File: config.mk
export PLATFORM = asap7
export DESIGN_NAME = ktu_batch_scheduler
export DESIGN_NICKNAME = d
export VERILOG_FILES = /design/src/rtl/ktu_sched_pkg.sv /design/src/rtl/ktu_batch_scheduler.sv
export SDC_FILE = /design/constraint.sdc
export NUM_CORES = 2
export LEC_CHECK = 0
export BUFFER_PORTS_ARGS = -buffer_cell BUFx2_ASAP7_75t_R
export CAP_MARGIN = 15
export CORE_MARGIN = 1
export CORE_UTILIZATION = 62
export CORNER = BC
export CTS_CLUSTER_DIAMETER = 10
export CTS_CLUSTER_SIZE = 20
export DETAILED_ROUTE_END_ITERATION = 8
export GPL_TIMING_DRIVEN = 0
export PLACE_DENSITY = 0.92
export RECOVER_POWER = 50
export SLEW_MARGIN = 0
export SYNTH_ARGS = -nofsm -noshare
export SYNTH_HDL_FRONTEND = slang
export SYNTH_SLANG_ARGS = --single-unit
File: constraint.sdc
# times in ps, capacitances in fF
create_clock -name clk -period 470 [get_ports clk]
set_clock_uncertainty 15 [all_clocks]
set_input_delay 70.5 -clock clk [delete_from_list [all_inputs] [get_ports clk]]
set_output_delay 70.5 -clock clk [all_outputs]
set_load 10 [all_outputs]
File: src/rtl/ktu_sched_pkg.sv
// Shared types and sizes for the kernel-transform batch scheduler.
// Kernel and tile geometry plus the scheduler state encoding.
package ktu_sched_pkg;

  typedef enum logic [2:0] {
    S_IDLE,
    S_LOAD,
    S_KICK,
    S_WAIT,
    S_STORE,
    S_NEXT,
    S_DONE
  } state_t;

  localparam int KDIM         = 3;
  localparam int TDIM         = 6;
  localparam int KERNEL_ELEMS = 9;
  localparam int TILE_ELEMS   = 36;
  localparam int STEP_W       = 6;

endpackage

File: src/rtl/ktu_batch_scheduler.sv
// Batch sequencer: loads 3x3 kernels, kicks the KTU,
// and streams each 6x6 transformed tile to the destination buffer.
module ktu_batch_scheduler
  import ktu_sched_pkg::*;
#(
  parameter int DATA_WIDTH = 16,
  parameter int ADDR_WIDTH = 12,
  parameter int CNT_WIDTH  = 7
) (
  input  logic                  clk,
  input  logic                  rst_n,
  input  logic                  start,
  input  logic [CNT_WIDTH-1:0]  kernel_count,
  input  logic [ADDR_WIDTH-1:0] src_base,
  input  logic [ADDR_WIDTH-1:0] dst_base,
  output logic                  busy,
  output logic                  done,
  output logic                  src_rd_en,
  output logic [ADDR_WIDTH-1:0] src_rd_addr,
  input  logic [DATA_WIDTH-1:0] src_rd_data,
  output logic                  ktu_start,
  output logic [DATA_WIDTH-1:0] ktu_kernel_in [0:KDIM-1][0:KDIM-1],
  input  logic [DATA_WIDTH-1:0] ktu_kernel_out [0:TDIM-1][0:TDIM-1],
  input  logic                  ktu_transform_done,
  output logic                  dst_wr_en,
  output logic [ADDR_WIDTH-1:0] dst_wr_addr,
  output logic [DATA_WIDTH-1:0] dst_wr_data
);

  state_t                state, state_n;
  logic [STEP_W-1:0]     cnt, cnt_n;
  logic [CNT_WIDTH-1:0]  count, count_n;
  logic [CNT_WIDTH-1:0]  idx, idx_n;
  logic [ADDR_WIDTH-1:0] src_ptr, src_ptr_n;
  logic [ADDR_WIDTH-1:0] dst_ptr, dst_ptr_n;

  logic                  busy_n, done_n, kick_n;
  logic                  rd_en_n, wr_en_n;
  logic [ADDR_WIDTH-1:0] rd_addr_n, wr_addr_n;

  logic [DATA_WIDTH-1:0] shadow [0:TILE_ELEMS-1];

  // Next state, step counter, pointers and next registered outputs.
  always_comb begin
    state_n   = state;
    cnt_n     = cnt + STEP_W'(1);
    count_n   = count;
    idx_n     = idx;
    src_ptr_n = src_ptr;
    dst_ptr_n = dst_ptr;
    unique case (state)
      S_IDLE: begin
        cnt_n = '0;
        if (start) begin
          count_n   = kernel_count;
          idx_n     = '0;
          src_ptr_n = src_base;
          dst_ptr_n = dst_base;
          state_n   = (kernel_count == '0) ? S_DONE : S_LOAD;
        end
      end
      S_LOAD: begin
        if (cnt == STEP_W'(KERNEL_ELEMS)) begin
          state_n = S_KICK;
          cnt_n   = '0;
        end
      end
      S_KICK: begin
        state_n = S_WAIT;
        cnt_n   = '0;
      end
      S_WAIT: begin
        cnt_n = '0;
        if (ktu_transform_done) state_n = S_STORE;
      end
      S_STORE: begin
        if (cnt == STEP_W'(TILE_ELEMS - 1)) begin
          state_n = S_NEXT;
          cnt_n   = '0;
        end
      end
      S_NEXT: begin
        cnt_n     = '0;
        src_ptr_n = src_ptr + ADDR_WIDTH'(KERNEL_ELEMS);
        dst_ptr_n = dst_ptr + ADDR_WIDTH'(TILE_ELEMS);
        idx_n     = idx + CNT_WIDTH'(1);
        state_n   = (idx_n == count) ? S_DONE : S_LOAD;
      end
      S_DONE: begin
        cnt_n   = '0;
        state_n = S_IDLE;
      end
      default: begin
        cnt_n   = '0;
        state_n = S_IDLE;
      end
    endcase

    busy_n = (state_n != S_IDLE);
    done_n = (state_n == S_DONE);
    kick_n = (state_n == S_KICK);

    // Read i is issued in LOAD step i; step 9 only drains the last read.
    rd_en_n   = (state_n == S_LOAD) &&
                (cnt_n < STEP_W'(KERNEL_ELEMS));
    rd_addr_n = src_rd_addr;
    if (rd_en_n) begin
      rd_addr_n = (state == S_LOAD) ?
                  src_rd_addr + ADDR_WIDTH'(1) : src_ptr_n;
    end

    wr_en_n   = (state_n == S_STORE);
    wr_addr_n = dst_wr_addr;
    if (wr_en_n) begin
      wr_addr_n = (state == S_STORE) ?
                  dst_wr_addr + ADDR_WIDTH'(1) : dst_ptr;
    end
  end

  // State, counters, pointers and control outputs.
  always_ff @(posedge clk or negedge rst_n) begin
    if (!rst_n) begin
      state       <= S_IDLE;
      cnt         <= '0;
      count       <= '0;
      idx         <= '0;
      src_ptr     <= '0;
      dst_ptr     <= '0;
      busy        <= 1'b0;
      done        <= 1'b0;
      ktu_start   <= 1'b0;
      src_rd_en   <= 1'b0;
      src_rd_addr <= '0;
      dst_wr_en   <= 1'b0;
      dst_wr_addr <= '0;
    end else begin
      state       <= state_n;
      cnt         <= cnt_n;
      count       <= count_n;
      idx         <= idx_n;
      src_ptr     <= src_ptr_n;
      dst_ptr     <= dst_ptr_n;
      busy        <= busy_n;
      done        <= done_n;
      ktu_start   <= kick_n;
      src_rd_en   <= rd_en_n;
      src_rd_addr <= rd_addr_n;
      dst_wr_en   <= wr_en_n;
      dst_wr_addr <= wr_addr_n;
    end
  end

  // Kernel capture in LOAD, tile latch on KTU done, shift-out in STORE.
  always_ff @(posedge clk or negedge rst_n) begin
    if (!rst_n) begin
      for (int r = 0; r < KDIM; r++)
        for (int c = 0; c < KDIM; c++)
          ktu_kernel_in[r][c] <= '0;
      for (int k = 0; k < TILE_ELEMS; k++)
        shadow[k] <= '0;
      dst_wr_data <= '0;
    end else begin
      if (state == S_LOAD) begin
        for (int r = 0; r < KDIM; r++)
          for (int c = 0; c < KDIM; c++)
            if (cnt == STEP_W'(KDIM * r + c + 1))
              ktu_kernel_in[r][c] <= src_rd_data;
      end
      if (state == S_WAIT && ktu_transform_done) begin
        for (int r = 0; r < TDIM; r++)
          for (int c = 0; c < TDIM; c++)
            shadow[TDIM * r + c] <= ktu_kernel_out[r][c];
        dst_wr_data <= ktu_kernel_out[0][0];
      end else if (state == S_STORE) begin
        for (int k = 0; k < TILE_ELEMS - 1; k++)
          shadow[k] <= shadow[k + 1];
        if (cnt != STEP_W'(TILE_ELEMS - 1))
          dst_wr_data <= shadow[1];
      end
    end
  end

endmodule

==> Word-level counts from Yosys, hierarchy flattened <==
Cells that the tools add are included.
{ "word_totals": {"reg_bits": 796, "in_bits": 627, "output_inout_bits": 189, "elab_cells": 130} }
{ "op_classes": {"n_addsub": 6, "magnitude_cmp": 1, "n_eq_ne": 22, "mux": 23, "reduce_logical": 20} }
{ "op_table": {"columns": ["cell", "n"], "rows": [
  ["$mux 544", 2],
  ["$mux 12", 4],
  ["$mux 16", 3],
  ["$pmux 12 s2", 2],
  ["$add 12x1->12 const B", 2],
  ["$eq 6x3->1 const B", 4],
  ["$reduce_and 2->1", 12],
  ["$mux 3", 6],
  ["$pmux 3 s6", 1],
  ["$pmux 7 s2", 1],
  ["$add 12x4->12 const B", 1],
  ["$add 12x6->12 const B", 1],
  ["$eq 3x3->1 const B", 4],
  ["$eq 6x2->1 const B", 2],
  ["$eq 6x4->1 const B", 2],
  ["$mux 6", 2],
  ["$pmux 6 s2", 1],
  ["$eq 3x2->1 const B", 3],
  ["$add 7x1->7 const B", 1],
  ["$eq 7x7->1", 1],
  ["$logic_not 7->1", 1],
  ["$mux 7", 1],
  ["$add 6x1->6 const B", 1],
  ["$eq 3x1->1 const B", 2],
  ["other kinds (9)", 12]
]} }

==> Depth between registers and ports, before layout <==
{ "logic_depth": {"ltp_word": 6, "ltp_mapped": 11, "mapped_depth_nobuf": 8} }

==> Least setup slack after synthesis <==
Ideal clock, no wire load.
{ "synth_timing": {"kind": "input to register", "startpoint": "in kernel_count[6]", "endpoint": "reg src_rd_addr[8]", "setup_time_ps": 14.6, "arrival_time_ps": 242.3, "t_required_ps": 440.4, "slack_ps": 198.1, "stages": 8, "path_buffers": 1, "path_cell_list": "OR4x1 OA21x2 AO21x2 OR4x1 OA31x2 NAND3x2 BUFx12f OA21x2"} }
{ "synth_via": {"elab_chain_len": 6} }
{ "synth_rtl": {"columns": ["element", "line_no", "text"], "rows": [
  ["start: declaration", "ktu_batch_scheduler.sv:13", "input logic [CNT_WIDTH-1:0] kernel_count,"],
  ["$logic_not 7->1", "ktu_batch_scheduler.sv:59", "state_n = (kernel_count == '0) ? S_DONE : S_LOAD;"],
  ["$mux 3", "ktu_batch_scheduler.sv:59", null],
  ["$mux 3", "ktu_batch_scheduler.sv:54", "if (start) begin"],
  ["$pmux 3 s6", "ktu_batch_scheduler.sv:51", "unique case (state)"],
  ["$eq 3x1->1", "ktu_batch_scheduler.sv:104", "rd_en_n = (state_n == S_LOAD) &&"],
  ["$logic_and 1x1->1", "ktu_batch_scheduler.sv:104", null],
  ["end signal: assignment", "ktu_batch_scheduler.sv:147", "src_rd_addr <= rd_addr_n;"],
  ["end: declaration", "ktu_batch_scheduler.sv:19", "output logic [ADDR_WIDTH-1:0] src_rd_addr,"]
]} }
Every way passes these cells.
A chain may end at the register's enable or synchronous reset.

==> impl_results.md <==
* Global Route Usage Sum at 17.3%
* Reg-to-reg startpoint: state[0]
* Share of cells above drive strength 1 at 36.4%
* First-pass GRT wire length at 23,400 µm
* Cell taking the most area after synthesis: DFFASRHQNx1
* Die Span X at 32.6 µm
* Worst EP arrival at 489 ps
* Final ANT Viol Nets at 0
* Drt drc at 0
* GRT Residual Overflow at 0
* Cell Chain, Critical Path: BUFx2, BUFx2, BUFx24, BUFx24, BUFx16f, BUFx24
* Final period util at between 80% and 90%
* Worst-Margin Slew at 477 ps
* Achievable Freq at 2.46 GHz
* Sequential area share after synthesis at 51.9%
* CP most frequent cell: BUFx24
* Drt wl/cell at 2.72 µm
* Clk buf depth at 3
* Worst Path Buf+Inv at 6
* Vias in the first global route at 40,786
* Status: finished with violations
* CP Launch Type: input pin
* Worst rel slew slack at -49.1%
* CP required at between 500 and 600 ps
* Via density at 7.96
* Largest delay contributor family on the critical path: buffers and inverters
* Clock Latency Late Sink at roughly 80 ps
* H-tree levels at 2
* Pins Over Slew Limit at 370
* FF-to-FF End: shadow[7]
* Endpoints failing setup at 0
* Hold path start: ktu_kernel_out[376]
* Post-DP HPWL at between 10,000 and 15,000 µm
* CTS tree: done
* Leakage Power at 420 nW
* Hold Path End: shadow[376]
* CP peak stage delay at 49 ps
* Yosys reg bits at 796
* Port bufs at 799
* Pwr dens at 13,300 nW/µm²
* Top-count cell post-synth: DFFASRHQNx1
* Crit path max-delay cell type: BUFx24
* Post-CTS sizing at 0
* CP Class: input pin to asynchronous set/reset pin
* Drt total wl at 15,800 µm
* Crit-path max FO at 117
* RSZ-0062 raised after global routing: no
* Post-Synthesis Cells at 3,702
* Core Box Area at just over 900 µm²
* Final min period at 406 ps
* Average size of a mapped cell at 0.157 µm²
* Clock sinks at 796
* Std-Cell Rows at 113
* R2R cell count at 8
* Final setup TNS at 0 ps
* Setup bufs post-CTS at 0
* FFs w/ async S/R, synth at 100%
* Post-synth top cells: DFFASRHQNx1, NAND2x1, AOI21x1, OA211x2, BUFx2
* CP Launch Point: rst_n
* Final Hold Viols at 0
* Peak VDD IR at 10.3 mV
* Top_reg_cell synth: DFFASRHQNx1
* DR pass1 iterations at 4
* Max-cap violation count at 2
* Reg-to-reg slack, setup at 162 ps
* Netlist cell types at 46
* Nets@finish at 6,141
* Failing checks: capacitance limit, slew limit
* Starting Density at 62.3%
* Root Driver: BUFx8
* Post-synth design cell area at between 500 and 600 µm²
* Clock-pin slew on the worst setup and hold paths at 16 ps
* Initial drt markers at 1,628
* Largest net degree at the start of global routing at 123
* Worst Hold Depth at 4
* Synth Warn # at 1
* Pwr Total at 0.00949 W
* Total CTS buffers at 45
* Largest cells by area after synthesis: DFFASRHQNx1, AOI21x1, OA211x2, NAND2x1, BUFx2
* Area growth syn-to-layout at 22.3%
* Io pins at 816
* Overall die height at 32.6 µm
* Hold WC Path Type: input pin to flip-flop
* Total number of vias at between 40,000 and 50,000
* Yosys top cell area share at between 50% and 60%
* Fillers at 4,065
* Diode count at 0
* Die footprint at about 1100 µm²
* Routability Congestion at 0.624
* Crit end category: asynchronous set/reset pin
==> through the flow <==
| step | utilization, % | std cells | instance area, µm² | hold slack [ps] | setup slack [ps] |
|---|---|---|---|---|---|
| after floorplan | - | 4497 | 616 | 22.2 | 198 |
| after global placement | 73.2 | 5579 | 683 | 23.0 | -677 |
| after detailed placement | 73.5 | 5586 | 686 | 23.5 | 117 |
| after CTS | 76.3 | 5789 | 712 | 0.0235 | 171 |
| after global routing | 76.3 | 5800 | 711 | 0.00284 | 81.2 |
| final | 76.3 | 5800 | 711 | 3.54 | 63.6 |
==> cell usage in the layout, fill, tap and decap left out, types with 3 or more instances in the layout <==
| master | netlist | layout |
|---|---|---|
| AND2x2 | 14 | 14 |
| AND3x1 | 16 | 16 |
| AND4x1 | 13 | 13 |
| AND5x1 | 3 | 3 |
| AO21x1 | 241 | 241 |
| AO221x1 | 4 | 4 |
| AO22x1 | 5 | 5 |
| AO31x2 | 4 | 4 |
| AO32x1 | 13 | 13 |
| AOI21x1 | 554 | 554 |
| AOI22x1 | 3 | 3 |
| BUFx16f | 0 | 43 |
| BUFx2 | 304 | 1275 |
| BUFx24 | 0 | 3 |
| BUFx3 | 16 | 12 |
| BUFx6f | 5 | 4 |
| BUFx8 | 0 | 7 |
| DFFASRHQNx1 | 796 | 796 |
| INVx1 | 227 | 227 |
| NAND2x1 | 567 | 568 |
| NOR2x1 | 181 | 181 |
| NOR3x1 | 5 | 5 |
| OA211x2 | 554 | 554 |
| OA21x2 | 41 | 41 |
| OA22x2 | 3 | 3 |
| OA31x2 | 5 | 5 |
| OAI21x1 | 26 | 26 |
| OR2x2 | 16 | 16 |
| OR3x1 | 33 | 33 |
| OR4x1 | 14 | 14 |
| OR5x1 | 5 | 5 |
| TIEHIx1 | 1 | 796 |
| XNOR2x1 | 3 | 3 |
| XNOR2x2 | 7 | 7 |
| XOR2x2 | 4 | 4 |
==> where the power goes <==
part | total, W | internal (W) | switching [W]
combinational | 0.00388 | 0.00141 | 0.00247
sequential | 0.00386 | 0.00334 | 0.000516
clock | 0.00175 | 0.000890 | 0.000860
==> worst reg2reg max path: cells and delay by family (launching register included) <==
family,cells,stage delay [ps]
AOI/OAI and AO/OA,1,20
DFF,1,47
buffers and inverters,6,186
and+or+nand+nor,1,24
==> worst max path at each step <==
stage,to,slack (ps),cells after the start
final,shadow[49],64,6
after CTS,shadow[7],171,8
after global routing,shadow[207],81,4
after detailed placement,shadow[14],117,5
after floorplan,src_rd_addr[8],198,8
after global placement,shadow[40],-677,1
==> kinds of logic after synthesis <==
group	after synthesis	synth area share, %
AO/OA/AOI/OAI	1461	28.3
XOR/XNOR	14	0.394
buffers and inverters	557	5.99
flip-flops	796	51.9
other	1	0.00752
AND/OR/NAND/NOR	873	13.4
==> layer usage <==
layer  vias up  wire, µm  share of wire, %  GRT usage, %
M6          10        18              0.11             0
M2       24547      4150                26          38.5
M1       15591         -                 -             -
M3        5211      7550                48          33.8
M4         773      3050                19          7.41
M5          32      1010               6.4          6.36
M7           -         0                 0             0
==> repair_timing <==
item | in CTS | in global routing
endpoints found under the hold margin | 178 | 11
hold buffers | 153 | 11
endpoints found under the setup margin | 0 | 0
==> layout make-up <==
cell class                      instances  area (µm²)  share of cell area (%)
Tap cell                              283        8.25                    1.16
Buffer                                328        24.6                    3.47
Tie cell                              796        34.8                    4.90
Clock buffer                           49        14.7                    2.07
Sequential cell                       796         302                    42.4
Inverter                              229        10.0                    1.41
Clock inverter                          1       0.146                  0.0205
Timing Repair Buffer                  970        72.1                    10.1
Multi-Input combinational cell       2348         245                    34.4
==> registers in the layout, indices dropped and copies added, names as in the netlist, 3 cells and up <==
name / flops
state: 3
dst_ptr: 12
count: 7
ktu_kernel_in: 144
shadow: 560
idx: 7
src_rd_addr: 12
cnt: 6
dst_wr_addr: 12
dst_wr_data: 16
src_ptr: 12
(Power assumes the default switching activity.)
